**src/rtl/cache_pkg.sv**
```systemverilog
// Shared definitions for the cache sequencing controller: default geometry,
// derived tag width, word alignment and the controller state encoding.
package cache_pkg;

  localparam int default_addr_width  = 32;
  localparam int default_data_width  = 32;
  localparam int default_idx_size    = 6;
  localparam int default_offset_bits = 2;
  localparam int default_cnt_width   = 16;

  // Tag is whatever remains of the byte address above index and offset.
  localparam int tag_size = default_addr_width - default_idx_size - default_offset_bits;

  // One data word per block: L2 addresses are aligned to this many bytes.
  localparam int word_bytes = 1 << default_offset_bits;

  typedef enum logic [2:0] {
    IDLE     = 3'd0,
    LOOKUP   = 3'd1,
    L2_READ  = 3'd2,
    FILL     = 3'd3,
    L2_WRITE = 3'd4,
    RESPOND  = 3'd5
  } state_t;

endpackage

```
**src/rtl/cache_sat_counter.sv**
```systemverilog
// Statistics counter that sticks at all-ones instead of wrapping.
module cache_sat_counter #(
  parameter int width = 16
) (
  input  logic             clk,
  input  logic             rst,
  input  logic             clear,
  input  logic             en,
  output logic [width-1:0] count
);

  localparam logic [width-1:0] one = {{(width-1){1'b0}}, 1'b1};

  // Count enabled events, holding once every bit is set.
  always_ff @(posedge clk or posedge rst) begin
    if (rst) begin
      count <= '0;
    end else if (clear) begin
      count <= '0;
    end else if (en && (count != '1)) begin
      count <= count + one;
    end
  end

endmodule

```
**src/rtl/cache_controller.sv**
```systemverilog
// Cache sequencing FSM: accepts one CPU load/store at a time, drives the
// array/replacement strobes, runs the L2 handshake for refills and
// write-through stores, and returns load data to the CPU.
//
// state    | meaning
// ---------+-----------------------------------------------------------
// IDLE     | ready for a CPU request; request fields latched on accept
// LOOKUP   | tag compare; loads read, stores write the chosen way
// L2_READ  | refill request outstanding to L2
// FILL     | one-cycle array write of the refilled word
// L2_WRITE | write-through store outstanding to L2
// RESPOND  | one-cycle completion pulse to the CPU
module cache_controller
  import cache_pkg::*;
#(
  parameter int addr_width  = default_addr_width,
  parameter int data_width  = default_data_width,
  parameter int idx_size    = default_idx_size,
  parameter int offset_bits = default_offset_bits,
  parameter int cnt_width   = default_cnt_width
) (
  input  logic                                      clk_i,
  input  logic                                      rst_i,
  input  logic                                      cpu_req_i,
  input  logic                                      cpu_we_i,
  input  logic [addr_width-1:0]                     cpu_addr_i,
  input  logic [data_width-1:0]                     cpu_wdata_i,
  output logic                                      cpu_ready_o,
  output logic                                      cpu_valid_o,
  output logic [data_width-1:0]                     cpu_rdata_o,
  output logic [idx_size-1:0]                       idx_o,
  output logic [addr_width-idx_size-offset_bits-1:0] tag_o,
  output logic                                      cache_read_o,
  output logic                                      cache_write_o,
  output logic                                      write_L2_o,
  output logic                                      write_through_o,
  output logic [data_width-1:0]                     cache_wdata_o,
  input  logic                                      hit_s1_i,
  input  logic                                      hit_s2_i,
  input  logic [data_width-1:0]                     rdata_s1_i,
  input  logic [data_width-1:0]                     rdata_s2_i,
  output logic                                      l2_req_o,
  output logic                                      l2_we_o,
  output logic [addr_width-1:0]                     l2_addr_o,
  output logic [data_width-1:0]                     l2_wdata_o,
  input  logic                                      l2_ack_i,
  input  logic [data_width-1:0]                     l2_rdata_i,
  output logic [cnt_width-1:0]                      hit_cnt_o,
  output logic [cnt_width-1:0]                      miss_cnt_o
);

  localparam int tag_bits = addr_width - idx_size - offset_bits;

  state_t                state;
  state_t                state_next;
  logic                  accept;
  logic                  hit;
  logic                  hit_inc;
  logic                  miss_inc;
  logic                  req_we;
  logic [tag_bits-1:0]   req_tag;
  logic [idx_size-1:0]   req_idx;
  logic [data_width-1:0] req_wdata;
  logic [data_width-1:0] load_data;

  assign accept = (state == IDLE) && cpu_req_i;
  assign hit    = hit_s1_i | hit_s2_i;

  // State register; reset abandons any transaction so every strobe and the
  // L2 request, all decoded from state, drop while reset is still asserted.
  always_ff @(posedge clk_i or posedge rst_i) begin
    if (rst_i) begin
      state <= IDLE;
    end else begin
      state <= state_next;
    end
  end

  // Request latch: fields are only sampled on accept, so a requester holding
  // cpu_req_i with a changing address cannot disturb a transaction in flight.
  always_ff @(posedge clk_i or posedge rst_i) begin
    if (rst_i) begin
      req_we    <= 1'b0;
      req_tag   <= '0;
      req_idx   <= '0;
      req_wdata <= '0;
    end else if (accept) begin
      req_we    <= cpu_we_i;
      req_tag   <= cpu_addr_i[addr_width-1 -: tag_bits];
      req_idx   <= cpu_addr_i[offset_bits +: idx_size];
      req_wdata <= cpu_wdata_i;
    end
  end

  // Load data capture: way data on a lookup hit (way 1 wins a double hit),
  // or L2 data on the refill acknowledge.
  always_ff @(posedge clk_i or posedge rst_i) begin
    if (rst_i) begin
      load_data <= '0;
    end else if ((state == LOOKUP) && !req_we && hit) begin
      load_data <= hit_s1_i ? rdata_s1_i : rdata_s2_i;
    end else if ((state == L2_READ) && l2_ack_i) begin
      load_data <= l2_rdata_i;
    end
  end

  // Next-state and strobe decode; everything defaults inactive so only the
  // owning state raises a strobe.
  always_comb begin
    state_next      = state;
    cpu_ready_o     = 1'b0;
    cpu_valid_o     = 1'b0;
    cpu_rdata_o     = '0;
    cache_read_o    = 1'b0;
    cache_write_o   = 1'b0;
    write_L2_o      = 1'b0;
    write_through_o = 1'b0;
    cache_wdata_o   = '0;
    l2_req_o        = 1'b0;
    l2_we_o         = 1'b0;
    l2_wdata_o      = '0;
    hit_inc         = 1'b0;
    miss_inc        = 1'b0;

    case (state)
      IDLE: begin
        cpu_ready_o = 1'b1;
        if (cpu_req_i) begin
          state_next = LOOKUP;
        end
      end

      LOOKUP: begin
        hit_inc  = hit;
        miss_inc = !hit;
        if (req_we) begin
          // Write-allocate: the replacement stage writes the hit way, or the
          // invalid/LRU way on a miss, at the end of this cycle.
          cache_write_o   = 1'b1;
          write_through_o = 1'b1;
          cache_wdata_o   = req_wdata;
          state_next      = L2_WRITE;
        end else begin
          cache_read_o = 1'b1;
          state_next   = hit ? RESPOND : L2_READ;
        end
      end

      L2_READ: begin
        l2_req_o = 1'b1;
        if (l2_ack_i) begin
          state_next = FILL;
        end
      end

      FILL: begin
        cache_write_o = 1'b1;
        write_L2_o    = 1'b1;
        cache_wdata_o = load_data;
        state_next    = RESPOND;
      end

      L2_WRITE: begin
        l2_req_o   = 1'b1;
        l2_we_o    = 1'b1;
        l2_wdata_o = req_wdata;
        if (l2_ack_i) begin
          state_next = RESPOND;
        end
      end

      RESPOND: begin
        cpu_valid_o = 1'b1;
        cpu_rdata_o = req_we ? '0 : load_data;
        state_next  = IDLE;
      end

      default: begin
        state_next = IDLE;
      end
    endcase
  end

  assign idx_o     = req_idx;
  assign tag_o     = req_tag;
  // Built from latched fields only, so it is stable for the whole request.
  assign l2_addr_o = {req_tag, req_idx, {offset_bits{1'b0}}};

  cache_sat_counter #(
    .width(cnt_width)
  ) u_hit_cnt (
    .clk  (clk_i),
    .rst  (rst_i),
    .clear(1'b0),
    .en   (hit_inc),
    .count(hit_cnt_o)
  );

  cache_sat_counter #(
    .width(cnt_width)
  ) u_miss_cnt (
    .clk  (clk_i),
    .rst  (rst_i),
    .clear(1'b0),
    .en   (miss_inc),
    .count(miss_cnt_o)
  );

endmodule
```
**config.mk**
```make
export PLATFORM = ihp-sg13g2
export DESIGN_NAME = cache_controller
export DESIGN_NICKNAME = d
export VERILOG_FILES = /design/src/rtl/cache_pkg.sv /design/src/rtl/cache_sat_counter.sv /design/src/rtl/cache_controller.sv
export SDC_FILE = /design/constraint.sdc
export NUM_CORES = 1
export LEC_CHECK = 0
export BUFFER_PORTS_ARGS = -buffer_cell sg13g2_buf_4
export CORE_ASPECT_RATIO = 0.9
export CORE_MARGIN = 20
export CORE_UTILIZATION = 45
export DETAILED_ROUTE_END_ITERATION = 7
export PLACE_DENSITY = 0.83
export SYNTH_ARGS = -nofsm -noshare
export SYNTH_HDL_FRONTEND = slang
export SYNTH_SLANG_ARGS = --single-unit
```
**constraint.sdc**
```tcl
create_clock -name clk_i -period 3.5 [get_ports clk_i]
set_clock_uncertainty 0.15 [all_clocks]
set_input_delay 0.175 -clock clk_i [delete_from_list [all_inputs] [get_ports clk_i]]
set_output_delay 0.175 -clock clk_i [all_outputs]
set_load 0.02 [all_outputs]
```
==> results of run 1 <==
[worst max-delay path by stage]
stage | start | end | depth (start not counted)
5_1_grt | state[0] | cache_wdata_o[23] | 8
6_report | state[0] | cache_wdata_o[26] | 8
2_1_floorplan | rst_i | idx_o[0] | 1
4_1_cts | state[0] | cache_wdata_o[24] | 8
3_3_place_gp | hit_s1_i | load_data[17] | 8
3_5_place_dp | hit_s1_i | load_data[13] | 8
[area by class of cell]
type / instances / share of cell area [%]
Tie cell: 2 / 0.06775
Inverter: 39 / 0.9908
Sequential cell: 130 / 29.72
Clock inverter: 2 / 0.05081
Multi-Input combinational cell: 404 / 25.35
Clock buffer: 49 / 7.020
Timing Repair Buffer: 561 / 36.80
[critical path: cells and delay by family (launching register included)]
family                 cells  cell delay (ns)
AND/OR/NAND/NOR            1             0.39
flip-flops                 1             0.21
buffers and inverters      6             0.89
AO/OA/AOI/OAI              1             0.14
[layer usage]
metal	global-route usage (%)	up-vias
Metal1	-	3417
Metal3	19.46	255
Metal4	0.2876	0
Metal5	0	-
Metal2	34.40	3362
[sequential cells by signal, summed over array words and instances, names as in the netlist]
name and count:
tag_o 24, state 3, u_miss_cnt.count 16, u_hit_cnt.count 16, idx_o 6, load_data 32, req_we 1, req_wdata 32
[per-stage QoR]
stage,utilization [%],instance area [um2],std cells
floorplan,-,13050,654
global placement,62.47,17760,1004
detailed placement,62.47,17760,1004
CTS,75.38,21430,1187
global route,75.38,21430,1187
finish,75.38,21430,1187
[power by group]
| group | switching (mW) | internal (mW) |
|---|---|---|
| clock network | 0.578 | 1.35 |
| registers | 0.420 | 2.88 |
| logic | 1.37 | 1.77 |
| total | 2.37 | 6.00 |
[kinds of logic after synthesis]
family,Yosys count,synth area share (%)
and+or+nand+nor,171,12.69
buffers and inverters,118,9.450
AOI/OAI and AO/OA,54,4.305
other,1,0.05567
xor gates and xnor gates,10,1.113
DFF,130,48.85
muxes,169,23.53
[Yosys cell counts]
master	n	area (um2)
nor4_2	3	65.32
nor2_2	2	21.77
buf_8	13	306.6
inv_1	39	212.3
nor2b_1	2	18.14
buf_1	46	333.8
xor2_1	4	58.06
or3_1	1	12.70
xnor2_1	6	87.09
and3_1	4	50.80
a21oi_2	1	14.52
a21oi_1	14	127.0
nand4_1	17	185.1
or2_1	7	63.50
nor4_1	5	54.43
tielo	1	7.258
a221oi_1	1	14.52
buf_2	12	108.9
and2_1	68	616.9
buf_4	3	43.55
mux2_1	168	3048
dfrbpq_1	130	6369
nor3_1	4	36.29
buf_16	5	226.8
nand3_1	12	108.9
o21ai_1	5	45.36
nor2_1	15	108.9
mux2_2	1	19.96
a22oi_1	32	347.2
nor3_2	3	48.99
a21o_1	1	12.70
and4_1	7	101.6
nand2_1	16	116.1
nand2b_1	5	45.36
[cell usage in the layout (no fill, tap or decap), drive strengths merged, types with 6 or more instances in the layout]
cell type	count
a21oi	15
a22oi	32
and2	68
and4	7
buf	478
dfrbpq	130
dlygate4sd3	132
inv	41
mux2	169
nand2	16
nand3	12
nand4	17
nor2	17
nor3	7
nor4	8
or2	7
xnor2	6
[repair_timing]
action                                  in CTS  in global routing
gates resized for setup                      0                  0
hold endpoints to repair                    96                  0
hold buffers                               132                  0
endpoints found under the setup margin       0                  0
==> impl_metrics.yaml, run 1 <==
critical_path:
  required_ns: 3.17
  crit_fanout: 8
  crit_type: "flip-flop to output pin"
  cp_common_cell: "buf_1"
  cpMaxStageDelayCell: "nor2_1"
  r2r_end: "load_data[16]"
  reg2reg_from: "state[1]"
  cp_cell_sequence: "buf_1 > inv_1 > nor2_1 > buf_1 > buf_1 > a22oi_1 > inv_1 > buf_4"
  startpoint_type: "flip-flop"
  rr_worst_depth: 8
  cp-end-kind: "output pin"
  worstPathArrival_ns: 1.99
  r2r_setup_slack_ns: 1.23
  cpPeakStageDelay_ns: 0.39
routing:
  wire_per_inst_um: 36.66
  metal3_length_um: 18730
  route.detailed.drc: 0
  drt_iter0_markers: 483
  wirelength_um: 43510
  antenna_left: 0
  vias: 7034
  drt-vias-per-instance: 5.926
  dr_wl_metal4_um: 1866
  routedLengthmetal2_um: 22920
  highest-signal-layer: "Metal4"
  drt_first_pass_iters: 4
sta:
  fmax_ghz: 0.4313
  hold_viol: 0
  fin_crit_ns: 2.319
  setup_viol: 0
  post-route-period-util_pct: 66.25
  tns_ns: 0
  drv_fanout: 1
  worst_pin_slew_ns: 0.4701
  rsz0062_at_grt: "no"
  slew_violations: 0
  holdWs_ns: 0.03963
  slew_headroom_pct: 81.25
  fin_ws_ns: 1.181
die:
  fp-row-count: 42
  taps: 0
  core_um2: 28420
  die_x_um: 219.4
  ioPinCount: 365
  die_y_um: 201.5
  start_util_pct: 45.87
  die_area_um2: 44210
global_route:
  grt_pass1_wl_um: 62680
  grt_pass1_vias: 7249
  grt_antenna_before_repair: 0
  grtUsageTotal_pct: 13.05
  grt_max_degree: 17
  grt_overflow: 0
finish:
  multi_input_area_um2: 5430
  area_growth_pct: 64.33
  finalNetCount: 1354
  seq_area_um2: 6369
  layout-drive-gt1-share_pct: 35.47
  nFillCells: 1002
  n_antenna_cell: 0
outcome:
  violations: "fanout limit"
  status: "complete, but fails checks"
synthesis:
  synthCells: 653
  ys.warnings.count: 1
  synth.distinct_cells: 34
  netlist_area_um2: 13040
  avgSynthCellArea_um2: 19.97
  ys_ff_latch: 130
  ys_seq_area_share_pct: 48.85
placement:
  gp_congestion: 0.6339
  dp_hpwl_um: 29530
  place_ws_ns: 1.581
  port_buffers: 360
min_path:
  hp-class: "input pin to flip-flop"
  hold_depth: 5
  min_to: "u_miss_cnt.count[6]"
  hold_start: "hit_s2_i"
power:
  finalPower_mw: 8.371
  p_per_area_nw_per_um2: 390.7
  p_leak_nw: 715.1
  ir_drop_v: 0.005333
cts:
  cts_sinks: 130
  cts_buffers: 49
  cts_root_buf: "buf_8"
  clock_latency_ns: 0.37
  cts_htree_levels: 5
  cts_tree: "built"
  clk_pin_slew_ns: 0.02
  postCtsSetupRepairBufs: 0
  cts_buffer_depth: 3
flow_run:
  drv_cap: 0
(Power assumes the default switching activity.)
==> run 2, diff against run 1 <==
--- a/config.mk
+++ b/config.mk
@@ -8,9 +8,9 @@
 export BUFFER_PORTS_ARGS = -buffer_cell sg13g2_buf_4
 export CORE_ASPECT_RATIO = 0.9
 export CORE_MARGIN = 20
-export CORE_UTILIZATION = 45
+export CORE_UTILIZATION = 44
 export DETAILED_ROUTE_END_ITERATION = 7
-export PLACE_DENSITY = 0.83
+export PLACE_DENSITY = 0.85
 export SYNTH_ARGS = -nofsm -noshare
 export SYNTH_HDL_FRONTEND = slang
 export SYNTH_SLANG_ARGS = --single-unit
==> constraint.sdc (replaced) <==
create_clock -name clk_i -period 2.1 [get_ports clk_i]
set_clock_uncertainty 0.15 [all_clocks]
set_input_delay 0.105 -clock clk_i [delete_from_list [all_inputs] [get_ports clk_i]]
set_output_delay 0.105 -clock clk_i [all_outputs]
set_load 0.02 [all_outputs]
==> run 2 against run 1 <==
Effect of this change: the run still ends with fanout limit unresolved; sequential cell count unchanged; global-route usage down 0.64 points; die area up 1.8%; critical path depth down 1; non-clock buffer count up 6; worst setup slack worse by 1.0 ns; core utilization down 0.38 points.
==> impl_metrics.yaml, run 2 (same netlist as run 1, synthesis figures left out) <==
die:
  ioPinCount: 365
  fp-row-count: 42
  taps: 0
  die_y_um: 203.3
  die_x_um: 221.5
  die_area_um2: 45020
  core_um2: 28730
  start_util_pct: 45.38
critical_path:
  cp_num_buf_inv: 3
  required_ns: 2.19
  cpPeakStageDelay_ns: 0.39
  cp-end-kind: "flip-flop"
  startpoint_type: "flip-flop"
  cp_common_cell: "buf_2"
  crit_family: "buffers and inverters"
  cp_cell_sequence: "nor2_2 > nand3_1 > or2_2 > buf_2 > buf_2 > mux2_1 > dlygate4sd3_1"
  crit_type: "flip-flop to flip-flop"
  worstPathArrival_ns: 2.06
  cpMaxStageDelayCell: "dlygate4sd3_1"
  crit_fanout: 8
global_route:
  grt_overflow: 0
  grt_max_degree: 17
  grt_pass1_vias: 7380
  grtUsageTotal_pct: 12.41
  grt_antenna_before_repair: 0
  grt_pass1_wl_um: 62110
outcome:
  status: "complete, but fails checks"
  violations: "fanout limit"
routing:
  drt-vias-per-instance: 5.866
  route.detailed.drc: 0
  vias: 6998
  drt_first_pass_iters: 4
  wirelength_um: 43170
  wire_per_inst_um: 36.18
  drt_iter0_markers: 425
  antenna_left: 0
power:
  finalPower_mw: 13.90
  p_leak_nw: 729.3
  p_per_area_nw_per_um2: 645.2
  ir_drop_v: 0.01157
cts:
  cts_tree: "built"
  cts_buffer_depth: 3
  cts_buffers: 49
  clk_pin_slew_ns: 0.02
  cts_root_buf: "buf_8"
  cts_htree_levels: 5
  cts_sinks: 130
  clock_latency_ns: 0.37
sta:
  fmax_ghz: 0.5099
  hold_viol: 0
  tns_ns: 0
  setup_viol: 0
  post-route-period-util_pct: 93.39
  worst_pin_slew_ns: 0.4168
  fin_crit_ns: 1.961
  drv_fanout: 1
  slew_headroom_pct: 83.38
  rsz0062_at_grt: "no"
  slew_violations: 0
finish:
  final_cells: 1193
  finalNetCount: 1360
  layout-drive-gt1-share_pct: 36.97
  area_growth_pct: 65.27
  n_antenna_cell: 0
  final_common_cell: "buf_4"
  layout_common_cells: "363 x buf_4, 168 x mux2_1, 133 x dlygate4sd3_1"
  nFillCells: 1029
placement:
  port_buffers: 360
  placedCellCount: 1006
  gp_congestion: 0.5958
  dp_hpwl_um: 30650
min_path:
  hp-class: "input pin to flip-flop"
flow_run:
  drv_cap: 0
run 2: cell types whose count changed in the layout (fill, tap and decap cells not counted), sizes merged:
cell | before | now
dlygate4sd3 | 132 | 133
buf | 478 | 483
run 2: final timing paths:
check                                     from             endpoint  slack (ns)  depth (start not counted)
max                                   state[1]        load_data[26]        0.14                          7
min                                   hit_s1_i  u_miss_cnt.count[7]        0.01                          5
max reg2reg                           state[1]        load_data[26]        0.14                          7
min reg2reg                u_hit_cnt.count[15]  u_hit_cnt.count[15]        0.16                          1
max in group asynchronous                rst_i        req_wdata[13]        0.91                          6
min in group asynchronous                rst_i  u_hit_cnt.count[14]        0.44                          4
run 2: repair_timing:
action	in CTS	in global routing
setup buffers	0	3
endpoints found under the setup margin	0	33
hold buffers	133	0
endpoints found under the hold margin	110	0
resized for setup	0	2
run 2: metal layers:
metal   track usage [%]  wire [um]
Metal5                0          0
Metal2            32.20      23480
Metal4           0.5611       1608
Metal3            18.35      18080
run 2: through the flow:
stage               cell area [um2]  hold slack, ns  util (%)  worst slack (ns)
floorplan                     13050         0.08623         -            0.4997
global placement              17820          0.1447     62.02            0.3411
detailed placement            17820          0.1501     62.02            0.2840
CTS                           21500        0.003425     74.85           0.05002
global route                  21550         0.02074     75.00          0.007517
finish                        21550         0.01468     75.00            0.1389
run 2: worst reg2reg max path, delay by kind of cell, from the launching register on:
kind | cells | stage delay, ns
muxes | 1 | 0.16
buffers and inverters | 3 | 0.68
and+or+nand+nor | 3 | 0.62
DFF | 1 | 0.23
run 2: report_power, final:
part / internal, mW / total (mW) / switching (mW)
clock network: 2.26 / 3.19 / 0.935
logic: 2.97 / 5.23 / 2.25
registers: 4.80 / 5.48 / 0.680
run 2: cell type report:
class                      count  area, um2  area share (%)
sequential                   130       6369           29.56
inverter                      39      214.1          0.9936
clock inverter                 2      10.89         0.05052
timing repair buffer         567       8000           37.13
tie                            2      14.52         0.06736
multi-input combinational    404       5436           25.23
clock buffer                  49       1504           6.980
